This design was run with a modified .lib file in place of the original IHP SG13G2 PDK's. Gate delays, capacitances and power were changed (see the excerpt below), so these are not the results of the original IHP SG13G2. The PDK's .lef, .gds and wire RC files are unchanged.

==> config.mk <==
export PLATFORM = ihp-sg13g2
export DESIGN_NAME = inst_encoder
export DESIGN_NICKNAME = d
export VERILOG_FILES = /design/src/rtl/encoder_pkg.sv /design/src/rtl/inst_encoder_pack.sv /design/src/rtl/inst_encoder.sv
export SDC_FILE = /design/constraint.sdc
export NUM_CORES = 1
export LEC_CHECK = 0
export ABC_AREA = 1
export BUFFER_PORTS_ARGS = -buffer_cell sg13g2_buf_2
export CAP_MARGIN = 20
export CORE_ASPECT_RATIO = 1.75
export CORE_MARGIN = 20
export CORE_UTILIZATION = 54
export CTS_BUF_LIST = sg13g2_buf_4 sg13g2_buf_8
export CTS_CLUSTER_SIZE = 6
export DETAILED_ROUTE_END_ITERATION = 16
export LIB_FILES = /design/modified/sg13g2_stdcell_typ_1p20V_25C.lib
export PLACE_DENSITY = 0.91
export SYNTH_ARGS = -nofsm -noshare
export SYNTH_HDL_FRONTEND = slang
export SYNTH_SLANG_ARGS = --single-unit
==> constraint.sdc <==
create_clock -name clk_i -period 1.9 [get_ports clk_i]
set_clock_uncertainty 0.15 [all_clocks]
set_input_delay 0.285 -clock clk_i [delete_from_list [all_inputs] [get_ports clk_i]]
set_output_delay 0.285 -clock clk_i [all_outputs]
set_load 0.1 [all_outputs]
==> src/rtl/encoder_pkg.sv <==
// Shared encoding constants: instruction kinds, base opcodes, the canonical NOP
// and the encoder FSM state type.
package encoder_pkg;

    localparam logic [2:0] KIND_R      = 3'd0;
    localparam logic [2:0] KIND_IARITH = 3'd1;
    localparam logic [2:0] KIND_LOAD   = 3'd2;
    localparam logic [2:0] KIND_STORE  = 3'd3;
    localparam logic [2:0] KIND_BRANCH = 3'd4;

    localparam logic [6:0] OP_R      = 7'b0110011;
    localparam logic [6:0] OP_IARITH = 7'b0010011;
    localparam logic [6:0] OP_LOAD   = 7'b0000011;
    localparam logic [6:0] OP_STORE  = 7'b0100011;
    localparam logic [6:0] OP_BRANCH = 7'b1100011;

    // addi x0, x0, 0
    localparam logic [31:0] NOP_WORD = 32'h0000_0013;

    typedef enum logic [1:0] {
        ST_IDLE,
        ST_WRITE,
        ST_PAD
    } encState_e;

endpackage

==> src/rtl/inst_encoder_pack.sv <==
// Combinational field packer: instruction kind plus fields -> 32-bit RV32I word.
// Kinds outside the supported set raise illegal and produce a zero word.
module inst_pack
    import encoder_pkg::*;
(
    input  logic [2:0]  kind,
    input  logic [2:0]  funct3,
    input  logic [6:0]  funct7,
    input  logic [4:0]  rd,
    input  logic [4:0]  rs1,
    input  logic [4:0]  rs2,
    input  logic [12:0] imm,
    output logic [31:0] word,
    output logic        illegal
);

    // Branch offsets are always even, so bit 0 carries no information.
    logic unusedImmLsb;
    assign unusedImmLsb = imm[0];

    always_comb begin
        word    = '0;
        illegal = 1'b0;
        case (kind)
            KIND_R:      word = {funct7, rs2, rs1, funct3, rd, OP_R};
            KIND_IARITH: word = {imm[11:0], rs1, funct3, rd, OP_IARITH};
            KIND_LOAD:   word = {imm[11:0], rs1, funct3, rd, OP_LOAD};
            KIND_STORE:  word = {imm[11:5], rs2, rs1, funct3, imm[4:0], OP_STORE};
            KIND_BRANCH: word = {imm[12], imm[10:5], rs2, rs1, funct3, imm[4:1], imm[11], OP_BRANCH};
            default:     illegal = 1'b1;
        endcase
    end

endmodule

==> src/rtl/inst_encoder.sv <==
// Instruction encoder: accepts encode requests or NOP-pad requests and writes the
// resulting words sequentially into instruction memory, one word per cycle.
module inst_encoder
    import encoder_pkg::*;
#(
    parameter int          DEPTH     = 256,
    parameter logic [31:0] BASE      = 32'h0000_0000,
    parameter int          PAD_WORDS = 4
) (
    input  logic                     clk_i,
    input  logic                     rst_i,
    input  logic                     req_valid_i,
    output logic                     req_ready_o,
    input  logic [2:0]               kind_i,
    input  logic [2:0]               funct3_i,
    input  logic [6:0]               funct7_i,
    input  logic [4:0]               rd_i,
    input  logic [4:0]               rs1_i,
    input  logic [4:0]               rs2_i,
    input  logic [12:0]              imm_i,
    input  logic                     pad_i,
    output logic                     mem_we_o,
    output logic [31:0]              mem_addr_o,
    output logic [31:0]              mem_data_o,
    output logic [$clog2(DEPTH):0]   count_o,
    output logic                     full_o,
    output logic                     err_o
);

    localparam int CW = $clog2(DEPTH) + 1;
    localparam int PW = $clog2(PAD_WORDS + 1);

    encState_e       stateReg;
    logic [CW-1:0]   countReg;
    logic [PW-1:0]   padLeftReg;
    logic            weReg;
    logic [31:0]     addrReg;
    logic [31:0]     dataReg;
    logic            errReg;

    logic [31:0]     packedWord;
    logic            packedIllegal;
    logic [CW-1:0]   countInc;

    inst_pack packer (
        .kind    (kind_i),
        .funct3  (funct3_i),
        .funct7  (funct7_i),
        .rd      (rd_i),
        .rs1     (rs1_i),
        .rs2     (rs2_i),
        .imm     (imm_i),
        .word    (packedWord),
        .illegal (packedIllegal)
    );

    function automatic logic [31:0] addrAt(input logic [CW-1:0] c);
        return BASE + (32'(c) << 2);
    endfunction

    assign countInc    = countReg + CW'(1);
    assign full_o      = (countReg == CW'(DEPTH));
    assign req_ready_o = (stateReg == ST_IDLE) && !full_o && !pad_i;

    // A write registered just before reset must not reach memory in the reset cycle.
    assign mem_we_o   = weReg && !rst_i;
    assign mem_addr_o = mem_we_o ? addrReg : '0;
    assign mem_data_o = mem_we_o ? dataReg : '0;
    assign count_o    = countReg;
    assign err_o      = errReg;

    always_ff @(posedge clk_i) begin
        if (rst_i) begin
            stateReg   <= ST_IDLE;
            countReg   <= '0;
            padLeftReg <= '0;
            weReg      <= 1'b0;
            addrReg    <= '0;
            dataReg    <= '0;
            errReg     <= 1'b0;
        end else begin
            case (stateReg)
                ST_IDLE: begin
                    if (pad_i && !full_o) begin
                        stateReg   <= ST_PAD;
                        weReg      <= 1'b1;
                        addrReg    <= addrAt(countReg);
                        dataReg    <= NOP_WORD;
                        padLeftReg <= PW'(PAD_WORDS - 1);
                    end else if (req_valid_i && req_ready_o) begin
                        if (packedIllegal) begin
                            errReg <= 1'b1;
                        end else begin
                            stateReg <= ST_WRITE;
                            weReg    <= 1'b1;
                            addrReg  <= addrAt(countReg);
                            dataReg  <= packedWord;
                        end
                    end
                end
                ST_WRITE: begin
                    countReg <= countInc;
                    stateReg <= ST_IDLE;
                    weReg    <= 1'b0;
                    addrReg  <= '0;
                    dataReg  <= '0;
                end
                ST_PAD: begin
                    countReg <= countInc;
                    // Stop early when the memory fills so the count never exceeds DEPTH.
                    if (padLeftReg != '0 && countInc != CW'(DEPTH)) begin
                        addrReg    <= addrAt(countInc);
                        padLeftReg <= padLeftReg - PW'(1);
                    end else begin
                        stateReg <= ST_IDLE;
                        weReg    <= 1'b0;
                        addrReg  <= '0;
                        dataReg  <= '0;
                    end
                end
                default: stateReg <= ST_IDLE;
            endcase
        end
    end

endmodule

==> ihp-sg13g2_excerpts/config.mk <==
# Excerpt of ihp-sg13g2/config.mk
# The design's config.mk overrides what is set with ?=.
export DONT_USE_CELLS += \
sg13g2_lgcp_1 \
sg13g2_sighold \
sg13g2_slgcp_1 \
sg13g2_dfrbp_2
export CORE_MARGIN ?= 17.5
export PLACE_DENSITY ?= 0.65
export MIN_ROUTING_LAYER    ?= Metal2
export MAX_ROUTING_LAYER    ?= Metal5
==> ihp-sg13g2_excerpts/tech.lef <==
# Excerpt of ihp-sg13g2/lef/sg13g2_tech.lef
LAYER Metal2
  TYPE ROUTING ;
  DIRECTION VERTICAL ;
  PITCH 0.48 ;
  WIDTH 0.20 ;
END Metal2
LAYER Metal3
  TYPE ROUTING ;
  DIRECTION HORIZONTAL ;
  PITCH 0.42 ;
  WIDTH 0.20 ;
END Metal3
LAYER Metal4
  TYPE ROUTING ;
  DIRECTION VERTICAL ;
  PITCH 0.48 ;
  WIDTH 0.20 ;
END Metal4
LAYER Metal5
  TYPE ROUTING ;
  DIRECTION HORIZONTAL ;
  PITCH 0.42 ;
  WIDTH 0.20 ;
END Metal5
# Excerpt of ihp-sg13g2/lef/sg13g2_stdcell.lef
SITE CoreSite
  CLASS CORE ;
  SIZE 0.48 BY 3.78 ;
END CoreSite
==> ihp-sg13g2_excerpts/setRC.tcl <==
# Excerpt of ihp-sg13g2/setRC.tcl
# kohm/um and pF/um, for estimates until the routed wires are extracted.
set_layer_rc -layer Metal2 -resistance 2.53519E-03 -capacitance 1.69121E-04
set_layer_rc -layer Metal3 -resistance 1.54329E-03 -capacitance 1.82832E-04
set_layer_rc -layer Metal4 -resistance 6.31424E-04 -capacitance 1.66454E-04
set_layer_rc -layer Metal5 -resistance 6.84051E-04 -capacitance 8.57431E-05
set_wire_rc -signal -resistance 2.07259E-03 -capacitance 1.73072E-04
set_wire_rc -clock -resistance 2.48603E-03 -capacitance 1.44812E-04
==> ihp-sg13g2_excerpts/modified/cells.lib <==
/* modified .lib (not the original values) */
/* An excerpt, not the whole library; the values are the modified ones that the flow read. It holds,
   for a selection of cell families, the type with the most instances after synthesis (run 1). Some
   cells of the worst setup path after layout (run 1) are included. Some of that path's arcs have
   their delay table, with only the index points near the path's slews and loads. Further tables are
   examples, with their first few index points only. Everything else is left out. */
/* /design/modified/sg13g2_stdcell_typ_1p20V_25C.lib (modified) */
library (sg13g2_stdcell_typ_1p20V_25C) {
  delay_model : table_lookup;
  capacitive_load_unit (1,pf);
  leakage_power_unit : "1pW";
  time_unit : "1ns";
  voltage_unit : "1V";
  nom_voltage : 1.2;
  power_lut_template (POWER_7x7ds1) {
    variable_1 : input_transition_time;
    variable_2 : total_output_net_capacitance;
  }
  lu_table_template (TIMING_DELAY_7x7ds1) {
    variable_1 : input_net_transition;
    variable_2 : total_output_net_capacitance;
  }
  power_lut_template (passive_POWER_7x1ds1) {
    variable_1 : input_transition_time;
  }
  cell (sg13g2_a21oi_1) {
    area : 9.072;
    cell_leakage_power : 128.214;
    pin (Y) {
      direction : "output";
      function : "!((A1*A2)+B1)";
      timing () {
        related_pin : "A1";
        timing_sense : negative_unate;
        timing_type : combinational;
        cell_rise (TIMING_DELAY_7x7ds1) {
          index_1 ("0.0186, 0.0966");
          index_2 ("0.001, 0.0234");
          values ( \
            "0.0666125, 0.253758", \
            "0.10316, 0.29985" \
          );
        }
      }
    }
    pin (A1) {
      direction : "input";
      capacitance : 0.00268239;
      rise_capacitance : 0.00265747;
      fall_capacitance : 0.00270731;
    }
    pin (A2) {
      direction : "input";
      capacitance : 0.00271405;
      rise_capacitance : 0.00275528;
      fall_capacitance : 0.00267281;
    }
    pin (B1) {
      direction : "input";
      capacitance : 0.00256168;
      rise_capacitance : 0.00262443;
      fall_capacitance : 0.00249893;
    }
  }
  cell (sg13g2_and3_1) {
    area : 12.7008;
    cell_leakage_power : 217.06;
    pin (X) {
      direction : "output";
      function : "(A*B*C)";
      internal_power () {
        related_pin : "C";
        rise_power (POWER_7x7ds1) {
          index_1 ("0.0186, 0.0966");
          index_2 ("0.001, 0.0234, 0.039");
          values ( \
            "0.0111114, 0.0115089, 0.0115264", \
            "0.010871, 0.0112706, 0.0112831" \
          );
        }
      }
    }
    pin (A) {
      direction : "input";
      capacitance : 0.00223143;
      rise_capacitance : 0.00222517;
      fall_capacitance : 0.00223769;
    }
    pin (B) {
      direction : "input";
      capacitance : 0.00221268;
      rise_capacitance : 0.00224975;
      fall_capacitance : 0.00217562;
    }
    pin (C) {
      direction : "input";
      capacitance : 0.00221978;
      rise_capacitance : 0.00226742;
      fall_capacitance : 0.00217215;
    }
  }
  cell (sg13g2_and3_2) {
    area : 12.7008;
    pin (X) {
      direction : "output";
      function : "(A*B*C)";
      timing () {
        related_pin : "B";
        timing_sense : positive_unate;
        timing_type : combinational;
        cell_rise (TIMING_DELAY_7x7ds1) {
          index_1 ("0.0186, 0.0966");
          index_2 ("0.001, 0.0468, 0.078");
          values ( \
            "0.104141, 0.180638, 0.219536", \
            "0.132082, 0.208921, 0.248017" \
          );
        }
      }
    }
    pin (A) {
      direction : "input";
      capacitance : 0.00224792;
      rise_capacitance : 0.00224464;
      fall_capacitance : 0.00225121;
    }
    pin (B) {
      direction : "input";
      capacitance : 0.00222108;
      rise_capacitance : 0.00226233;
      fall_capacitance : 0.00217984;
    }
    pin (C) {
      direction : "input";
      capacitance : 0.0022245;
      rise_capacitance : 0.00227564;
      fall_capacitance : 0.00217335;
    }
  }
  cell (sg13g2_buf_1) {
    area : 7.2576;
    cell_leakage_power : 140.103;
    pin (X) {
      direction : "output";
      function : "A";
    }
    pin (A) {
      direction : "input";
      capacitance : 0.00174281;
      rise_capacitance : 0.0017654;
      fall_capacitance : 0.00172022;
    }
  }
  cell (sg13g2_buf_8) {
    area : 23.5872;
    pin (X) {
      direction : "output";
      function : "A";
      timing () {
        related_pin : "A";
        timing_sense : positive_unate;
        timing_type : combinational;
        cell_fall (TIMING_DELAY_7x7ds1) {
          index_1 ("0.0186, 0.0966");
          index_2 ("0.001, 0.1872");
          values ( \
            "0.081953, 0.167159", \
            "0.130257, 0.217036" \
          );
        }
      }
    }
    pin (A) {
      direction : "input";
      capacitance : 0.00659565;
      rise_capacitance : 0.00670581;
      fall_capacitance : 0.00648549;
    }
  }
  cell (sg13g2_dfrbpq_1) {
    area : 48.9888;
    cell_leakage_power : 495.201;
    pin (Q) {
      direction : "output";
      function : "IQ";
    }
    pin (CLK) {
      direction : "input";
      capacitance : 0.00282507;
      rise_capacitance : 0.00302874;
      fall_capacitance : 0.00258746;
      internal_power () {
        rise_power (passive_POWER_7x1ds1) {
          index_1 ("0.0186, 0.0966, 0.174");
          values ( \
            "0.0104945, 0.0101275, 0.0101526" \
          );
        }
      }
    }
    pin (D) {
      direction : "input";
      capacitance : 0.00144801;
      rise_capacitance : 0.00143772;
      fall_capacitance : 0.00145831;
    }
    pin (RESET_B) {
      direction : "input";
      capacitance : 0.00518839;
      rise_capacitance : 0.00519852;
      fall_capacitance : 0.00517995;
    }
    ff (IQ,IQN) {
      clear : "RESET_B'";
      clocked_on : "CLK";
      next_state : "D";
    }
  }
  cell (sg13g2_dfrbpq_2) {
    area : 50.8032;
    pin (Q) {
      direction : "output";
      function : "IQ";
      timing () {
        related_pin : "CLK";
        timing_sense : non_unate;
        timing_type : rising_edge;
        cell_rise (TIMING_DELAY_7x7ds1) {
          index_1 ("0.0186, 0.0966");
          index_2 ("0.001, 0.0468");
          values ( \
            "0.211024, 0.301449", \
            "0.258335, 0.348749" \
          );
        }
      }
    }
    pin (CLK) {
      direction : "input";
      capacitance : 0.00283464;
      rise_capacitance : 0.00303865;
      fall_capacitance : 0.00259662;
    }
    pin (D) {
      direction : "input";
      capacitance : 0.00145175;
      rise_capacitance : 0.0014416;
      fall_capacitance : 0.0014619;
    }
    pin (RESET_B) {
      direction : "input";
      capacitance : 0.00523333;
      rise_capacitance : 0.0052439;
      fall_capacitance : 0.00522453;
    }
    ff (IQ,IQN) {
      clear : "RESET_B'";
      clocked_on : "CLK";
      next_state : "D";
    }
  }
  cell (sg13g2_inv_1) {
    area : 5.4432;
    cell_leakage_power : 57.3329;
    pin (Y) {
      direction : "output";
      function : "!(A)";
      timing () {
        related_pin : "A";
        timing_sense : negative_unate;
        timing_type : combinational;
        cell_rise (TIMING_DELAY_7x7ds1) {
          index_1 ("0.0186, 0.0966, 0.174");
          index_2 ("0.001, 0.0234, 0.039");
          values ( \
            "0.0240607, 0.0993294, 0.14992", \
            "0.0466051, 0.149033, 0.20164", \
            "0.0578674, 0.188405, 0.247147" \
          );
        }
      }
    }
    pin (A) {
      direction : "input";
      capacitance : 0.00246601;
      rise_capacitance : 0.00251051;
      fall_capacitance : 0.00242151;
    }
  }
  cell (sg13g2_nand2_1) {
    area : 7.2576;
    cell_leakage_power : 104.807;
    pin (Y) {
      direction : "output";
      function : "!(A*B)";
      internal_power () {
        related_pin : "B";
        rise_power (POWER_7x7ds1) {
          index_1 ("0.0186, 0.0966, 0.174");
          index_2 ("0.001, 0.0234");
          values ( \
            "0.00253196, 0.00272346", \
            "0.00233394, 0.00254677", \
            "0.00248495, 0.00246672" \
          );
        }
      }
    }
    pin (A) {
      direction : "input";
      capacitance : 0.00317452;
      rise_capacitance : 0.0032204;
      fall_capacitance : 0.00312864;
    }
    pin (B) {
      direction : "input";
      capacitance : 0.00327593;
      rise_capacitance : 0.00340563;
      fall_capacitance : 0.00314622;
    }
  }
  cell (sg13g2_nand2_2) {
    area : 10.8864;
    pin (Y) {
      direction : "output";
      function : "!(A*B)";
      timing () {
        related_pin : "A";
        timing_sense : negative_unate;
        timing_type : combinational;
        cell_rise (TIMING_DELAY_7x7ds1) {
          index_1 ("0.0186, 0.0966, 0.174");
          index_2 ("0.001, 0.0468");
          values ( \
            "0.0276005, 0.117036", \
            "0.0526121, 0.174625", \
            "0.0646971, 0.22" \
          );
        }
      }
    }
    pin (A) {
      direction : "input";
      capacitance : 0.00615078;
      rise_capacitance : 0.00625264;
      fall_capacitance : 0.00604893;
    }
    pin (B) {
      direction : "input";
      capacitance : 0.00628444;
      rise_capacitance : 0.00654754;
      fall_capacitance : 0.00602135;
    }
  }
  cell (sg13g2_nor2_1) {
    area : 7.2576;
    cell_leakage_power : 72.9727;
    pin (Y) {
      direction : "output";
      function : "!(A+B)";
      timing () {
        related_pin : "A";
        timing_sense : negative_unate;
        timing_type : combinational;
        cell_rise (TIMING_DELAY_7x7ds1) {
          index_1 ("0.0186, 0.0966");
          index_2 ("0.001, 0.0234, 0.039");
          values ( \
            "0.0683751, 0.281855, 0.428194", \
            "0.106945, 0.332585, 0.479417" \
          );
        }
      }
    }
    pin (A) {
      direction : "input";
      capacitance : 0.00310149;
      rise_capacitance : 0.00307242;
      fall_capacitance : 0.00313056;
    }
    pin (B) {
      direction : "input";
      capacitance : 0.00297744;
      rise_capacitance : 0.00305263;
      fall_capacitance : 0.00290225;
    }
  }
  cell (sg13g2_o21ai_1) {
    area : 9.072;
    cell_leakage_power : 122.841;
    pin (Y) {
      direction : "output";
      function : "!((A1+A2)*B1)";
      timing () {
        related_pin : "A1";
        timing_sense : negative_unate;
        timing_type : combinational;
        cell_rise (TIMING_DELAY_7x7ds1) {
          index_1 ("0.0186, 0.0966");
          index_2 ("0.001, 0.0234, 0.039");
          values ( \
            "0.0922413, 0.308605, 0.456758", \
            "0.131581, 0.353324, 0.501867" \
          );
        }
      }
    }
    pin (A1) {
      direction : "input";
      capacitance : 0.00262981;
      rise_capacitance : 0.00270206;
      fall_capacitance : 0.00255756;
    }
    pin (A2) {
      direction : "input";
      capacitance : 0.00260567;
      rise_capacitance : 0.00275148;
      fall_capacitance : 0.00245985;
    }
    pin (B1) {
      direction : "input";
      capacitance : 0.00250351;
      rise_capacitance : 0.0025737;
      fall_capacitance : 0.00243332;
    }
  }
  cell (sg13g2_tiehi) {
    area : 7.2576;
    cell_leakage_power : 83.6152;
    pin (L_HI) {
      direction : "output";
      function : "1";
    }
  }
  cell (sg13g2_xnor2_1) {
    area : 14.5152;
    cell_leakage_power : 206.453;
    pin (Y) {
      direction : "output";
      function : "!(A^B)";
      timing () {
        related_pin : "A";
        timing_sense : non_unate;
        timing_type : combinational;
        cell_rise (TIMING_DELAY_7x7ds1) {
          index_1 ("0.0186, 0.0966");
          index_2 ("0.001, 0.0234");
          values ( \
            "0.069083, 0.236747", \
            "0.104061, 0.2776" \
          );
        }
      }
    }
    pin (A) {
      direction : "input";
      capacitance : 0.00449743;
      rise_capacitance : 0.00452398;
      fall_capacitance : 0.00447088;
    }
    pin (B) {
      direction : "input";
      capacitance : 0.00407065;
      rise_capacitance : 0.00408769;
      fall_capacitance : 0.00405361;
    }
  }
}
Results with the modified .lib:
# ---- Cells and area after synthesis (run 1), for the excerpt's cell types
# lib_cell n total_area_um2
set synth_cell_usage {}
lappend synth_cell_usage {nand2_1 97 704.0}
lappend synth_cell_usage {inv_1 60 326.6}
lappend synth_cell_usage {dfrbpq_1 54 2645.4}
lappend synth_cell_usage {nor2_1 52 377.4}
lappend synth_cell_usage {buf_1 36 261.3}
lappend synth_cell_usage {and3_1 31 393.7}
lappend synth_cell_usage {nand2_2 25 272.2}
lappend synth_cell_usage {a21oi_1 24 217.7}
lappend synth_cell_usage {o21ai_1 11 99.8}
lappend synth_cell_usage {buf_8 4 94.3}
lappend synth_cell_usage {xnor2_1 3 43.5}
lappend synth_cell_usage {and3_2 3 38.1}
lappend synth_cell_usage {tiehi 1 7.3}
lappend synth_cell_usage {{types not in the excerpt (14)} 83 865.1}
lappend synth_cell_usage {total 484 6346.4}

# ---- Cell delays on the worst setup path of the routed design (run 1)
# Loads are pin plus wire capacitance. Wire resistance can move a delay away from a plain table lookup.
dict set report layout_path_start {
  path_kind {register to register}
  launch_clock_arrival_ns 0.2287
}
# lib_cell arc edges wire_delay_in_ns input_slew_ns output_load_pF arc_delay_ns t_out_ns
set layout_path_arcs {}
lappend layout_path_arcs {dfrbpq_2 CLK->Q rise->rise 0.0000 0.0420 0.0283 0.2786 0.5073}
lappend layout_path_arcs {and3_2 B->X rise->rise 0.0009 0.0865 0.0078 0.1399 0.6481}
lappend layout_path_arcs {and3_2 A->X rise->rise 0.0001 0.0370 0.0145 0.1259 0.7741}
lappend layout_path_arcs {and3_2 A->X rise->rise 0.0001 0.0467 0.0151 0.1306 0.9048}
lappend layout_path_arcs {nand3_1 A->Y rise->fall 0.0002 0.0476 0.0098 0.1468 1.0517}
lappend layout_path_arcs {nand2_2 A->Y fall->rise 0.0001 0.1429 0.0161 0.1064 1.1583}
lappend layout_path_arcs {nand3_1 B->Y rise->fall 0.0004 0.0862 0.0139 0.2133 1.3719}
lappend layout_path_arcs {buf_2 A->X fall->fall 0.0002 0.1894 0.0172 0.1918 1.5638}
lappend layout_path_arcs {buf_8 A->X fall->fall 0.0002 0.0564 0.0370 0.1219 1.6859}
lappend layout_path_arcs {nand2_2 A->Y fall->rise 0.0004 0.0385 0.0096 0.0522 1.7385}
lappend layout_path_arcs {and3_1 A->X rise->rise 0.0002 0.0553 0.0075 0.1090 1.8477}
dict set report layout_path_end {
  arrival_time_ns 1.8478
  required_ns 1.8332
  slack_ns -0.0145
}

Results with the modified .lib:
==> impl_results.html, run 1 <==
<table>
<tr><th>Metric</th><th>Value</th></tr>
<tr><th colspan="2">Run status</th></tr>
<tr><td>Status</td><td>finished with violations</td></tr>
<tr><td>Violated checks</td><td>negative setup slack</td></tr>
<tr><th colspan="2">Cells and area</th></tr>
<tr><td>Share of cells above drive strength 1</td><td>0.296</td></tr>
<tr><td>Final core utilization</td><td>0.748</td></tr>
<tr><td>Synth-to-layout area growth</td><td>34.4%</td></tr>
<tr><td>Fill cell total of the finished layout</td><td>519</td></tr>
<tr><td>Final Instance Count excl. Fillers</td><td>692</td></tr>
<tr><td>Count of inserted antenna diode cells</td><td>0</td></tr>
<tr><td>Count of nets after finishing</td><td>732</td></tr>
<tr><th colspan="2">Place</th></tr>
<tr><td>Count of input and output buffers</td><td>96</td></tr>
<tr><td>Dpl hpwl</td><td>12500 um</td></tr>
<tr><td>Dpl ws</td><td>-0.0408 ns</td></tr>
<tr><td>Instance count after placement with tap cells included</td><td>657</td></tr>
<tr><td>Routability Congestion</td><td>0.541</td></tr>
<tr><th colspan="2">Yosys</th></tr>
<tr><td>Synthesis warning total</td><td>1</td></tr>
<tr><td>Top flip-flop cell by instance count after synthesis</td><td>sg13g2_dfrbpq_1</td></tr>
<tr><td>Top cells by area, synth</td><td>sg13g2_dfrbpq_1 (42%), sg13g2_nand2_1 (11%), sg13g2_and3_1 (6.2%), sg13g2_nor2_1 (5.9%), sg13g2_inv_1 (5.1%)</td></tr>
<tr><td>Yosys cell types</td><td>27</td></tr>
<tr><td>Synth top cells by count</td><td>sg13g2_nand2_1 (97), sg13g2_inv_1 (60), sg13g2_dfrbpq_1 (54), sg13g2_nor2_1 (52), sg13g2_buf_1 (36)</td></tr>
<tr><td>Sequential fraction of the synthesis area</td><td>0.417</td></tr>
<tr><td>Cell with the most instances after synthesis</td><td>sg13g2_nand2_1</td></tr>
<tr><td>Cell area after synthesis</td><td>6350 um^2</td></tr>
<tr><td>Post-synthesis average cell area</td><td>13.1 um^2</td></tr>
<tr><td>Synth Register Bits</td><td>54</td></tr>
<tr><td>Leading area contributor after synthesis</td><td>sg13g2_dfrbpq_1</td></tr>
<tr><td>Synthesized netlist cell count</td><td>484</td></tr>
<tr><td>Fraction of synthesized cell area taken by the top area cell type</td><td>0.417</td></tr>
<tr><th colspan="2">Route</th></tr>
<tr><td>Average via count per standard cell</td><td>5.34</td></tr>
<tr><td>Routed wire length</td><td>15700 um</td></tr>
<tr><td>First drt pass iteration count</td><td>4</td></tr>
<tr><td>Wire length on Metal2</td><td>8840 um</td></tr>
<tr><td>Metal4 Wirelength</td><td>1150 um</td></tr>
<tr><td>Vias</td><td>3692</td></tr>
<tr><td>Iteration-0 DRC Markers</td><td>228</td></tr>
<tr><td>Average wire per standard cell</td><td>22.7 um</td></tr>
<tr><td>DRC violation count after routing</td><td>0</td></tr>
<tr><td>Post-route antenna net violation count</td><td>0</td></tr>
<tr><td>DR WL Metal3</td><td>5700 um</td></tr>
<tr><th colspan="2">Worst setup path</th></tr>
<tr><td>Dominant delay contributor by cell family on the critical path</td><td>simple AND/OR/NAND/NOR gates</td></tr>
<tr><td>Critical Path Most Common Cell</td><td>sg13g2_and3_2</td></tr>
<tr><td>Type of element capturing the critical path</td><td>flop</td></tr>
<tr><td>Setup crit start kind</td><td>flop</td></tr>
<tr><td>Worst path max stage delay</td><td>0.28 ns</td></tr>
<tr><td>Buffers and inverters on the worst path</td><td>2</td></tr>
<tr><td>Crit path kind</td><td>flop to flop</td></tr>
<tr><td>Worst endpoint data arrival time</td><td>1.85 ns</td></tr>
<tr><td>Critical-path cell with the highest stage delay</td><td>sg13g2_dfrbpq_2</td></tr>
<tr><td>CP Max Fanout</td><td>5</td></tr>
<tr><td>Cells along the critical path</td><td>and3_2, and3_2, and3_2, nand3_1, nand2_2, nand3_1, buf_2, buf_8, nand2_2, and3_1</td></tr>
<tr><td>Number of stages on the worst setup path</td><td>10</td></tr>
<tr><td>Data required time of the worst path</td><td>1.83 ns</td></tr>
<tr><td>Reg2Reg Depth</td><td>10</td></tr>
<tr><th colspan="2">Pwr</th></tr>
<tr><td>Cell area power density</td><td>379 nW/um^2</td></tr>
<tr><td>Logic gate share of total power</td><td>0.256</td></tr>
<tr><td>Clock network fraction of design power</td><td>0.250</td></tr>
<tr><td>Pleak</td><td>0.320 uW</td></tr>
<tr><td>Peak supply drop</td><td>4550 uV</td></tr>
<tr><td>Switching part of the total power</td><td>0.245</td></tr>
<tr><td>Net switching power of the design</td><td>794 uW</td></tr>
<tr><td>Flop pwr share</td><td>0.494</td></tr>
<tr><td>Internal power consumption</td><td>2440 uW</td></tr>
<tr><th colspan="2">GRT</th></tr>
<tr><td>Gr ovfl total</td><td>0</td></tr>
<tr><td>Antenna violations before repair</td><td>0</td></tr>
<tr><td>Global-route wire length before repair</td><td>22000 um</td></tr>
<tr><td>Metal2 usage</td><td>0.256</td></tr>
<tr><td>Metal3 layer usage reported by global route</td><td>0.117</td></tr>
<tr><td>Metal4 Resource Use GR</td><td>0.00207</td></tr>
<tr><td>Largest net degree at the start of global routing</td><td>9</td></tr>
<tr><td>Via count of the first global-routing pass</td><td>3333</td></tr>
<tr><td>Global route hottest layer</td><td>Metal2</td></tr>
<tr><td>All-Layer GR Usage</td><td>0.0902</td></tr>
<tr><th colspan="2">Timing</th></tr>
<tr><td>Period utilisation layout</td><td>1.01</td></tr>
<tr><td>Hold Fails Final Rpt</td><td>0</td></tr>
<tr><td>Time the worst path needs with I/O delays and setup</td><td>1.91 ns</td></tr>
<tr><td>Max-slew headroom</td><td>0.864</td></tr>
<tr><td>Setup repair after global routing missed its margin</td><td>yes</td></tr>
<tr><td>Pins over their fanout limit</td><td>0</td></tr>
<tr><td>Max Slew Vio Count</td><td>0</td></tr>
<tr><td>Final setup violating endpoints</td><td>6</td></tr>
<tr><td>Maximum achievable frequency</td><td>0.522 GHz</td></tr>
<tr><td>Final setup margin</td><td>-0.0145 ns</td></tr>
<tr><td>Slew @ Worst Pin</td><td>0.341 ns</td></tr>
<tr><th colspan="2">Clock network</th></tr>
<tr><td>Source-to-sink clock delay at the later pin of the worst-skew pair</td><td>0.23 ns</td></tr>
<tr><td>Clock slew at the register clock pins of the worst setup and hold paths</td><td>0.04 ns</td></tr>
<tr><td>TritonCTS clock tree</td><td>done</td></tr>
<tr><td>H-tree levels</td><td>3</td></tr>
<tr><td>Clock sink total</td><td>54</td></tr>
<tr><td>Hold bufs inserted after CTS</td><td>0</td></tr>
<tr><td>Deepest clock path buffer count</td><td>2</td></tr>
<tr><td>Clock root buffer</td><td>sg13g2_buf_8</td></tr>
<tr><td>Number of buffers created by CTS</td><td>9</td></tr>
<tr><th colspan="2">Worst hold path</th></tr>
<tr><td>Class of the worst hold path</td><td>primary input to flop</td></tr>
<tr><td>Cells on Worst Hold Path</td><td>4</td></tr>
<tr><th colspan="2">Floorplanning</th></tr>
<tr><td>Initial core utilization</td><td>0.556</td></tr>
<tr><td>Core box area</td><td>11400 um^2</td></tr>
<tr><td>Floorplan die area</td><td>22400 um^2</td></tr>
<tr><td>Boundary Pins</td><td>122</td></tr>
<tr><td>Count of standard-cell rows</td><td>37</td></tr>
<tr><td>DIE HEIGHT</td><td>183 um</td></tr>
<tr><td>Horizontal die dimension</td><td>122 um</td></tr>
<tr><td>Inserted tap cell count</td><td>0</td></tr>
<tr><th colspan="2">Flow run</th></tr>
<tr><td>Max capacitance violation total</td><td>0</td></tr>
</table>
-- what timing repair did --
item,in CTS,in global routing
endpoints found under the setup margin,21,54
pin swaps,2,14
cloned,0,0
setup buffers,3,16
resized for setup,8,58
-- sequential cells by signal, summed over array words and instances, names as in the netlist --
name	count
err_o	1
count_o	9
addrReg	9
padLeftReg	3
weReg	1
stateReg	2
dataReg	29
-- per-layer routing --
layer,up-vias,share of wire
Metal5,-,0.00076
Metal4,5,0.073
Metal3,201,0.36
Metal2,1632,0.56
Metal1,1854,-
-- power groups by stage --
stage / Sequential, uW / Combinational, uW / Clock (uW)
2_1_floorplan: 1620 / 570 / 0
3_3_place_gp: 1610 / 667 / 0
3_5_place_dp: 1620 / 686 / 0
4_1_cts: 1600 / 707 / 819
5_1_grt: 1600 / 880 / 857
6_report: 1600 / 828 / 808
-- worst reg2reg max path, stage by stage (launching register included) --
cell and delay (ns):
sg13g2_dfrbpq_2 0.28, sg13g2_and3_2 0.14, sg13g2_and3_2 0.13, sg13g2_and3_2 0.13, sg13g2_nand3_1 0.15, sg13g2_nand2_2 0.11
sg13g2_nand3_1 0.21, sg13g2_buf_2 0.19, sg13g2_buf_8 0.12, sg13g2_nand2_2 0.05, sg13g2_and3_1 0.11
-- metrics by stage --
| step | TNS (ns) | hold slack, ns | cell area [um^2] | total power [uW] |
|---|---|---|---|---|
| after detailed placement | -0.510 | 0.213 | 7710 | 2300 |
| final | -0.0334 | 0.213 | 8530 | 3230 |
| after CTS | -0.0115 | 0.199 | 8040 | 3120 |
| after floorplan | -12.31 | 0.186 | 6980 | 2190 |
| after global placement | 0 | 0.200 | 7710 | 2280 |
| after global routing | -4.35 | 0.209 | 8530 | 3340 |
-- path summary, 6_finish.rpt --
check | start | endpoint | slack (ns)
setup / recovery | count_o[0] | dataReg[10] | -0.01
hold / removal | funct3_i[0] | dataReg[12] | 0.21
setup reg to reg | count_o[0] | dataReg[10] | -0.01
hold reg to reg | padLeftReg[2] | padLeftReg[2] | 0.23
-- final cells by class --
class | instances | area [um^2] | share of cell area
Clock inverter | 5 | 27.2 | 0.00319
Multi-Input combinational cell | 321 | 2980 | 0.349
Inverter | 61 | 336 | 0.0393
Timing Repair Buffer | 161 | 1710 | 0.200
Clock buffer | 11 | 241 | 0.0283
Tie cell | 79 | 573 | 0.0672
Sequential cell | 54 | 2660 | 0.312
-- cell usage in the layout, fill, tap and decap left out, types with 2 or more instances in the layout --
master and instances:
sg13g2_and3_2 3, sg13g2_a21oi_1 24, sg13g2_dfrbpq_2 10, sg13g2_nor2_2 18, sg13g2_buf_1 44, sg13g2_a22oi_1 11
sg13g2_xnor2_1 3, sg13g2_nand2_2 39, sg13g2_inv_2 2, sg13g2_nor2b_2 2, sg13g2_buf_8 20, sg13g2_inv_1 64
sg13g2_tielo 25, sg13g2_buf_2 92, sg13g2_o21ai_1 11, sg13g2_nand2_1 83, sg13g2_nor3_1 3, sg13g2_and3_1 31
sg13g2_nand3_1 14, sg13g2_tiehi 54, sg13g2_dfrbpq_1 44, sg13g2_nand2b_1 13, sg13g2_and2_1 20, sg13g2_nor2_1 40
sg13g2_buf_4 13, sg13g2_buf_16 3
-- logic make-up after synthesis --
group / share of synthesized area
compound gates: 0.0688
buf+inv: 0.129
simple gates: 0.374
flops: 0.417
other cells: 0.00229
xor+xnor: 0.00915
No activity file was read; power rests on OpenSTA's default activity.
==> inputs of run 2 (changes only) <==
--- a/config.mk
+++ b/config.mk
@@ -16,6 +16,7 @@
 export DETAILED_ROUTE_END_ITERATION = 16
 export LIB_FILES = /design/modified/sg13g2_stdcell_typ_1p20V_25C.lib
 export PLACE_DENSITY = 0.91
+export REMOVE_ABC_BUFFERS = 1
 export SYNTH_ARGS = -nofsm -noshare
 export SYNTH_HDL_FRONTEND = slang
 export SYNTH_SLANG_ARGS = --single-unit
Results with the modified .lib:
==> impl_results.html, run 2 (same netlist as run 1, synthesis figures left out) <==
<table>
<tr><th>Metric</th><th>Value</th></tr>
<tr><th colspan="2">Run status</th></tr>
<tr><td>Status</td><td>finished with violations</td></tr>
<tr><td>Violated checks</td><td>negative setup slack</td></tr>
<tr><th colspan="2">Pwr</th></tr>
<tr><td>Cell area power density</td><td>380 nW/um^2 (+0.30%)</td></tr>
<tr><td>Design Power</td><td>3230 uW (-0.21%)</td></tr>
<tr><td>Pleak</td><td>0.319 uW (about the same)</td></tr>
<tr><td>Peak supply drop</td><td>4140 uV (-9.2%)</td></tr>
<tr><th colspan="2">Clock network</th></tr>
<tr><td>Deepest clock path buffer count</td><td>2 (unchanged)</td></tr>
<tr><td>Hold bufs inserted after CTS</td><td>0 (unchanged)</td></tr>
<tr><td>Clock slew at the register clock pins of the worst setup and hold paths</td><td>0.04 ns (about the same)</td></tr>
<tr><td>Clock sink total</td><td>54 (unchanged)</td></tr>
<tr><td>H-tree levels</td><td>3 (unchanged)</td></tr>
<tr><td>TritonCTS clock tree</td><td>done</td></tr>
<tr><td>Number of buffers created by CTS</td><td>9 (unchanged)</td></tr>
<tr><td>Clock root buffer</td><td>sg13g2_buf_8</td></tr>
<tr><td>Source-to-sink clock delay at the later pin of the worst-skew pair</td><td>0.24 ns (about the same)</td></tr>
<tr><th colspan="2">Worst setup path</th></tr>
<tr><td>Number of stages on the worst setup path</td><td>11 (+1)</td></tr>
<tr><td>CP Max Fanout</td><td>6 (+1)</td></tr>
<tr><td>Crit path kind</td><td>flop to flop</td></tr>
<tr><td>Cells along the critical path</td><td>nor2_2, inv_1, nor2_2, and3_1, nand2_2, nand2_2, nand3_1, buf_2, buf_8, nand2_1, and3_1</td></tr>
<tr><td>Dominant delay contributor by cell family on the critical path</td><td>simple AND/OR/NAND/NOR gates</td></tr>
<tr><td>Worst path max stage delay</td><td>0.25 ns (-0.03 ns)</td></tr>
<tr><td>Type of element capturing the critical path</td><td>flop</td></tr>
<tr><td>Reg2Reg Depth</td><td>11 (+1)</td></tr>
<tr><td>Worst endpoint data arrival time</td><td>1.88 ns (+0.03 ns)</td></tr>
<tr><td>Setup crit start kind</td><td>flop</td></tr>
<tr><td>Critical-path cell with the highest stage delay</td><td>sg13g2_dfrbpq_1</td></tr>
<tr><td>Buffers and inverters on the worst path</td><td>3 (+1)</td></tr>
<tr><td>Data required time of the worst path</td><td>1.84 ns (about the same)</td></tr>
<tr><th colspan="2">Route</th></tr>
<tr><td>Post-route antenna net violation count</td><td>0 (unchanged)</td></tr>
<tr><td>DR WL Metal3</td><td>5740 um (+0.67%)</td></tr>
<tr><td>First drt pass iteration count</td><td>4 (unchanged)</td></tr>
<tr><td>Routed wire length</td><td>15400 um (-1.7%)</td></tr>
<tr><td>Metal4 Wirelength</td><td>867 um (-25%)</td></tr>
<tr><td>Iteration-0 DRC Markers</td><td>199 (-13%)</td></tr>
<tr><td>Average via count per standard cell</td><td>5.08 (-4.9%)</td></tr>
<tr><td>DRC violation count after routing</td><td>0 (unchanged)</td></tr>
<tr><td>Average wire per standard cell</td><td>22.1 um (-2.6%)</td></tr>
<tr><td>Wire length on Metal2</td><td>8830 um (-0.10%)</td></tr>
<tr><td>Vias</td><td>3543 (-4.0%)</td></tr>
<tr><th colspan="2">Timing</th></tr>
<tr><td>Time the worst path needs with I/O delays and setup</td><td>1.94 ns (+0.0261 ns)</td></tr>
<tr><td>Period utilisation layout</td><td>1.02 (+0.0138)</td></tr>
<tr><td>Pins over their fanout limit</td><td>0 (unchanged)</td></tr>
<tr><td>Setup repair after global routing missed its margin</td><td>yes</td></tr>
<tr><td>Max Slew Vio Count</td><td>0 (unchanged)</td></tr>
<tr><td>Maximum achievable frequency</td><td>0.515 GHz (-1.3%)</td></tr>
<tr><td>Final setup violating endpoints</td><td>26 (+20)</td></tr>
<tr><td>Sum Neg Setup Slack</td><td>-0.579 ns (-0.545 ns)</td></tr>
<tr><td>Final setup margin</td><td>-0.0407 ns (-0.0261 ns)</td></tr>
<tr><td>Max-slew headroom</td><td>0.822 (-0.0420)</td></tr>
<tr><td>Slew @ Worst Pin</td><td>0.446 ns (+0.105 ns)</td></tr>
<tr><td>Hold Fails Final Rpt</td><td>0 (unchanged)</td></tr>
<tr><th colspan="2">Floorplanning</th></tr>
<tr><td>DIE HEIGHT</td><td>183 um (unchanged)</td></tr>
<tr><td>Boundary Pins</td><td>122 (unchanged)</td></tr>
<tr><td>Inserted tap cell count</td><td>0 (unchanged)</td></tr>
<tr><td>Floorplan die area</td><td>22400 um^2 (unchanged)</td></tr>
<tr><td>Initial core utilization</td><td>0.556 (unchanged)</td></tr>
<tr><td>Horizontal die dimension</td><td>122 um (unchanged)</td></tr>
<tr><td>Core box area</td><td>11400 um^2 (unchanged)</td></tr>
<tr><td>Count of standard-cell rows</td><td>37 (unchanged)</td></tr>
<tr><th colspan="2">Cells and area</th></tr>
<tr><td>Synth-to-layout area growth</td><td>33.7%</td></tr>
<tr><td>Share of cells above drive strength 1</td><td>0.251 (-0.0455)</td></tr>
<tr><td>Final Instance Count excl. Fillers</td><td>698 (+0.87%)</td></tr>
<tr><td>Final core utilization</td><td>0.744 (-0.00382)</td></tr>
<tr><td>Largest register FFs</td><td>29 (unchanged)</td></tr>
<tr><td>Count of inserted antenna diode cells</td><td>0 (unchanged)</td></tr>
<tr><td>Count of nets after finishing</td><td>743 (+1.5%)</td></tr>
<tr><td>Most common cell after layout, fill and taps aside</td><td>sg13g2_nand2_1</td></tr>
<tr><td>Final design area excluding fillers</td><td>8490 um^2 (-0.51%)</td></tr>
<tr><td>Register with the most flip-flops</td><td>dataReg</td></tr>
<tr><td>Fill cell total of the finished layout</td><td>528 (+1.7%)</td></tr>
<tr><td>Commonest non-fill, non-tap cells in the layout</td><td>sg13g2_nand2_1 (90), sg13g2_buf_2 (85), sg13g2_inv_1 (60)</td></tr>
<tr><th colspan="2">Place</th></tr>
<tr><td>Dpl hpwl</td><td>12600 um (+1.1%)</td></tr>
<tr><td>Count of input and output buffers</td><td>96 (unchanged)</td></tr>
<tr><td>Instance count after placement with tap cells included</td><td>682 (+3.8%)</td></tr>
<tr><td>Routability Congestion</td><td>0.575 (+6.3%)</td></tr>
<tr><td>Cell area after placement</td><td>7830 um^2 (+1.5%)</td></tr>
<tr><th colspan="2">Worst hold path</th></tr>
<tr><td>Cells on Worst Hold Path</td><td>4 (unchanged)</td></tr>
<tr><td>Class of the worst hold path</td><td>primary input to flop</td></tr>
<tr><th colspan="2">GRT</th></tr>
<tr><td>Global-route wire length before repair</td><td>22100 um (+0.79%)</td></tr>
<tr><td>Antenna violations before repair</td><td>0 (unchanged)</td></tr>
<tr><td>Via count of the first global-routing pass</td><td>3299 (-1.0%)</td></tr>
<tr><td>Gr ovfl total</td><td>0 (unchanged)</td></tr>
<tr><td>All-Layer GR Usage</td><td>0.0922 (+0.00198)</td></tr>
<tr><td>Largest net degree at the start of global routing</td><td>9 (unchanged)</td></tr>
<tr><th colspan="2">Flow run</th></tr>
<tr><td>Max capacitance violation total</td><td>0 (unchanged)</td></tr>
</table>
[run 2: changes by cell type in the layout (fill, tap and decap cells not counted), moves of 2 or more]
cell,change
sg13g2_nand2_1,+7
sg13g2_buf_4,+8
sg13g2_nand2_2,-7
sg13g2_buf_2,-7
sg13g2_nor2b_2,-2
sg13g2_nor2_2,-10
sg13g2_buf_1,+12
sg13g2_nor2b_1,+2
sg13g2_nor2_1,+10
sg13g2_dfrbpq_1,+8
sg13g2_inv_1,-4
sg13g2_dfrbpq_2,-8
[run 2: through the flow]
step	hold WS [ns]	worst slack, ns
after floorplan	0.186	-1.60
after global placement	0.204	0.0602
after detailed placement	0.219	0.00110
after CTS	0.191	0.00684
after global routing	0.197	-0.111
final	0.208	-0.0407
[run 2: per-layer routing]
metal / global-route usage / share of wire / vias up
Metal4: 0 / 0.056 / 0
Metal1: - / - / 1868
Metal5: 0 / 0 / -
Metal2: 0.258 / 0.57 / 1522
Metal3: 0.124 / 0.37 / 153
[run 2: worst paths after layout]
| kind | startpoint | end | slack (ns) |
|---|---|---|---|
| setup / recovery | stateReg[1] | dataReg[6] | -0.04 |
| hold / removal | funct3_i[1] | dataReg[13] | 0.21 |
| setup reg to reg | stateReg[1] | dataReg[6] | -0.04 |
| hold reg to reg | padLeftReg[2] | padLeftReg[2] | 0.23 |
[run 2: repair_timing]
action / in CTS / in global routing
setup buffers: 1 / 4
endpoints found under the setup margin: 6 / 57
pin swaps: 0 / 3
gates resized for setup: 1 / 56
[run 2: power breakdown]
part           switching [uW]  internal [uW]  total, uW
registers                17.7           1580       1590
clock network             274            524        797
logic                     493            342        835
[run 2: worst register-to-register path, delay by kind of cell (launching register included)]
kind | cells | stage delay [ns]
DFF | 1 | 0.25
buffers and inverters | 3 | 0.45
and+or+nand+nor | 8 | 0.95
[run 2: final cells by class]
type / instances / area [um^2] / share of cell area
Clock buffer: 11 / 241 / 0.0284
Inverter: 61 / 334 / 0.0393
Multi-Input combinational cell: 321 / 2910 / 0.343
Sequential cell: 54 / 2650 / 0.312
Tie cell: 79 / 573 / 0.0676
Timing Repair Buffer: 172 / 1780 / 0.210
==> inputs of run 3 (changes only) <==
--- a/config.mk
+++ b/config.mk
@@ -8,7 +8,7 @@
 export ABC_AREA = 1
 export BUFFER_PORTS_ARGS = -buffer_cell sg13g2_buf_2
 export CAP_MARGIN = 20
-export CORE_ASPECT_RATIO = 1.75
+export CORE_ASPECT_RATIO = 0.8
 export CORE_MARGIN = 20
 export CORE_UTILIZATION = 54
 export CTS_BUF_LIST = sg13g2_buf_4 sg13g2_buf_8
@@ -16,7 +16,6 @@
 export DETAILED_ROUTE_END_ITERATION = 16
 export LIB_FILES = /design/modified/sg13g2_stdcell_typ_1p20V_25C.lib
 export PLACE_DENSITY = 0.91
-export REMOVE_ABC_BUFFERS = 1
 export SYNTH_ARGS = -nofsm -noshare
 export SYNTH_HDL_FRONTEND = slang
 export SYNTH_SLANG_ARGS = --single-unit
Results with the modified .lib:
==> impl_results.html, run 3 (same netlist as run 1, synthesis figures left out) <==
<table>
<tr><th>Metric</th><th>Value</th></tr>
<tr><th colspan="2">GRT</th></tr>
<tr><td>Via count of the first global-routing pass</td><td>3528 (+6.9%)</td></tr>
<tr><td>All-Layer GR Usage</td><td>0.0896 (-0.00259)</td></tr>
<tr><td>Antenna violations before repair</td><td>0 (unchanged)</td></tr>
<tr><td>Gr ovfl total</td><td>0 (unchanged)</td></tr>
<tr><td>Global-route wire length before repair</td><td>22700 um (+2.4%)</td></tr>
<tr><td>Largest net degree at the start of global routing</td><td>9 (unchanged)</td></tr>
<tr><th colspan="2">Worst setup path</th></tr>
<tr><td>Worst endpoint data arrival time</td><td>1.96 ns (+0.08 ns)</td></tr>
<tr><td>Type of element capturing the critical path</td><td>flop</td></tr>
<tr><td>Critical Path Most Common Cell</td><td>sg13g2_and3_2</td></tr>
<tr><td>Crit path kind</td><td>flop to flop</td></tr>
<tr><td>Setup crit start kind</td><td>flop</td></tr>
<tr><td>Dominant delay contributor by cell family on the critical path</td><td>simple AND/OR/NAND/NOR gates</td></tr>
<tr><td>Critical-path cell with the highest stage delay</td><td>sg13g2_dfrbpq_2</td></tr>
<tr><td>Worst path max stage delay</td><td>0.29 ns (+0.04 ns)</td></tr>
<tr><td>CP Max Fanout</td><td>8 (+2)</td></tr>
<tr><td>Cells along the critical path</td><td>and3_2, and3_2, and3_2, nand3_1, nand2_2, nand3_1, buf_8, buf_16, nand2_2, and3_1</td></tr>
<tr><td>Buffers and inverters on the worst path</td><td>2 (-1)</td></tr>
<tr><td>Data required time of the worst path</td><td>1.92 ns (+0.08 ns)</td></tr>
<tr><th colspan="2">Cells and area</th></tr>
<tr><td>Most common cell after layout, fill and taps aside</td><td>sg13g2_nand2_1</td></tr>
<tr><td>Largest register FFs</td><td>29 (unchanged)</td></tr>
<tr><td>Fill cell total of the finished layout</td><td>437 (-17%)</td></tr>
<tr><td>Commonest non-fill, non-tap cells in the layout</td><td>sg13g2_nand2_1 (88), sg13g2_buf_2 (77), sg13g2_inv_1 (62)</td></tr>
<tr><td>Count of inserted antenna diode cells</td><td>0 (unchanged)</td></tr>
<tr><td>Register with the most flip-flops</td><td>dataReg</td></tr>
<tr><td>Share of cells above drive strength 1</td><td>0.311 (+0.0603)</td></tr>
<tr><td>Synth-to-layout area growth</td><td>38.4%</td></tr>
<tr><td>Final core utilization</td><td>0.800 (+0.0565)</td></tr>
<tr><td>Count of nets after finishing</td><td>741 (-0.27%)</td></tr>
<tr><th colspan="2">Clock network</th></tr>
<tr><td>Source-to-sink clock delay at the later pin of the worst-skew pair</td><td>0.32 ns (+0.08 ns)</td></tr>
<tr><td>Number of buffers created by CTS</td><td>9 (unchanged)</td></tr>
<tr><td>Clock sink total</td><td>54 (unchanged)</td></tr>
<tr><td>Clock root buffer</td><td>sg13g2_buf_4</td></tr>
<tr><td>Clock slew at the register clock pins of the worst setup and hold paths</td><td>0.08 ns (+0.04 ns)</td></tr>
<tr><td>H-tree levels</td><td>3 (unchanged)</td></tr>
<tr><td>TritonCTS clock tree</td><td>done</td></tr>
<tr><td>Deepest clock path buffer count</td><td>2 (unchanged)</td></tr>
<tr><th colspan="2">Pwr</th></tr>
<tr><td>Peak supply drop</td><td>6070 uV (+47%)</td></tr>
<tr><td>Pleak</td><td>0.274 uW (-14%)</td></tr>
<tr><td>Cell area power density</td><td>341 nW/um^2 (-10%)</td></tr>
<tr><th colspan="2">Timing</th></tr>
<tr><td>Hold Fails Final Rpt</td><td>0 (unchanged)</td></tr>
<tr><td>Final setup violating endpoints</td><td>28 (+7.7%)</td></tr>
<tr><td>Sum Neg Setup Slack</td><td>-0.616 ns (-0.0373 ns)</td></tr>
<tr><td>Setup repair after global routing missed its margin</td><td>yes</td></tr>
<tr><td>Max-slew headroom</td><td>0.860 (+0.0382)</td></tr>
<tr><td>Max Slew Vio Count</td><td>0 (unchanged)</td></tr>
<tr><td>Final setup margin</td><td>-0.0401 ns (+0.000562 ns)</td></tr>
<tr><td>Slew @ Worst Pin</td><td>0.350 ns (-0.0959 ns)</td></tr>
<tr><td>Maximum achievable frequency</td><td>0.515 GHz (about the same)</td></tr>
<tr><td>Period utilisation layout</td><td>1.02 (about the same)</td></tr>
<tr><td>Pins over their fanout limit</td><td>0 (unchanged)</td></tr>
<tr><td>Time the worst path needs with I/O delays and setup</td><td>1.94 ns (-0.000562 ns)</td></tr>
<tr><th colspan="2">Run status</th></tr>
<tr><td>Status</td><td>finished with violations</td></tr>
<tr><td>Violated checks</td><td>negative setup slack</td></tr>
<tr><th colspan="2">Floorplanning</th></tr>
<tr><td>Core box area</td><td>11000 um^2 (-3.8%)</td></tr>
<tr><td>Initial core utilization</td><td>0.578 (+0.0223)</td></tr>
<tr><td>Inserted tap cell count</td><td>0 (unchanged)</td></tr>
<tr><td>Floorplan die area</td><td>22100 um^2 (-1.3%)</td></tr>
<tr><td>Boundary Pins</td><td>122 (unchanged)</td></tr>
<tr><td>Horizontal die dimension</td><td>161 um (+32%)</td></tr>
<tr><td>Count of standard-cell rows</td><td>24 (-35%)</td></tr>
<tr><td>DIE HEIGHT</td><td>137 um (-25%)</td></tr>
<tr><th colspan="2">Route</th></tr>
<tr><td>Post-route antenna net violation count</td><td>0 (unchanged)</td></tr>
<tr><td>First drt pass iteration count</td><td>5 (+1)</td></tr>
<tr><td>Average wire per standard cell</td><td>23.4 um (+5.8%)</td></tr>
<tr><td>Iteration-0 DRC Markers</td><td>298 (+50%)</td></tr>
<tr><td>Routed wire length</td><td>16400 um (+6.2%)</td></tr>
<tr><td>DRC violation count after routing</td><td>0 (unchanged)</td></tr>
<tr><td>Vias</td><td>3770 (+6.4%)</td></tr>
<tr><td>Average via count per standard cell</td><td>5.38 (+6.0%)</td></tr>
<tr><th colspan="2">Flow run</th></tr>
<tr><td>Max capacitance violation total</td><td>0 (unchanged)</td></tr>
<tr><th colspan="2">Place</th></tr>
<tr><td>Dpl ws</td><td>-0.0451 ns (-0.0462 ns)</td></tr>
<tr><td>Routability Congestion</td><td>0.547 (-4.9%)</td></tr>
<tr><td>Dpl hpwl</td><td>11900 um (-5.3%)</td></tr>
<tr><td>Count of input and output buffers</td><td>96 (unchanged)</td></tr>
<tr><th colspan="2">Worst hold path</th></tr>
<tr><td>Class of the worst hold path</td><td>primary input to flop</td></tr>
</table>
run 3: per-layer routing:
| metal | vias to the layer above | GRT usage | routed length (um) |
|---|---|---|---|
| Metal1 | 1864 | - | - |
| Metal3 | 232 | 0.134 | 6330 |
| Metal2 | 1674 | 0.234 | 8570 |
| Metal5 | - | 0 | 0 |
| Metal4 | 0 | 0.00101 | 1500 |
run 3: area by class of cell:
class / count / area, um^2 / area share
flip-flops and latches: 54 / 2660 / 0.303
tie cells: 79 / 573 / 0.0653
repair buffers: 170 / 2000 / 0.227
inverters: 61 / 339 / 0.0386
clock inverters: 5 / 27.2 / 0.00310
clock buffers: 11 / 160 / 0.0182
multi-input cells: 321 / 3020 / 0.344
run 3: metrics by stage:
step	instance area, um^2	hold slack [ns]	power, uW	cells
after floorplan	6980	0.186	2190	561
after global placement	7690	0.206	2280	654
after detailed placement	7690	0.208	2300	654
after CTS	8210	0.103	2870	671
after global routing	8780	0.0843	3090	701
final	8780	0.120	2990	701
run 3: what timing repair did:
action | CTS | global route
setup buffers | 1 | 30
gates cloned | 0 | 0
pin swaps | 1 | 10
endpoints found under the setup margin | 56 | 82
gates resized for setup | 57 | 58
hold buffers | 0 | 0
run 3: power breakdown:
group	switching (uW)	internal (uW)
logic	504	335
clock network	271	296
registers	20.2	1570
run 3: path summary, 6_finish.rpt:
path / from / endpoint / slack (ns) / cells past startpoint
hold reg to reg: padLeftReg[2] / padLeftReg[2] / 0.25 / 2
setup / recovery: count_o[1] / dataReg[10] / -0.04 / 10
setup reg to reg: count_o[1] / dataReg[10] / -0.04 / 10
hold / removal: rs1_i[2] / dataReg[17] / 0.12 / 4
run 3: worst register-to-register path: cells and delay by family, from the launching register on:
family / cells / stage delay [ns]
AND/OR/NAND/NOR: 8 / 1.04
buffers and inverters: 2 / 0.31
flip-flops: 1 / 0.29
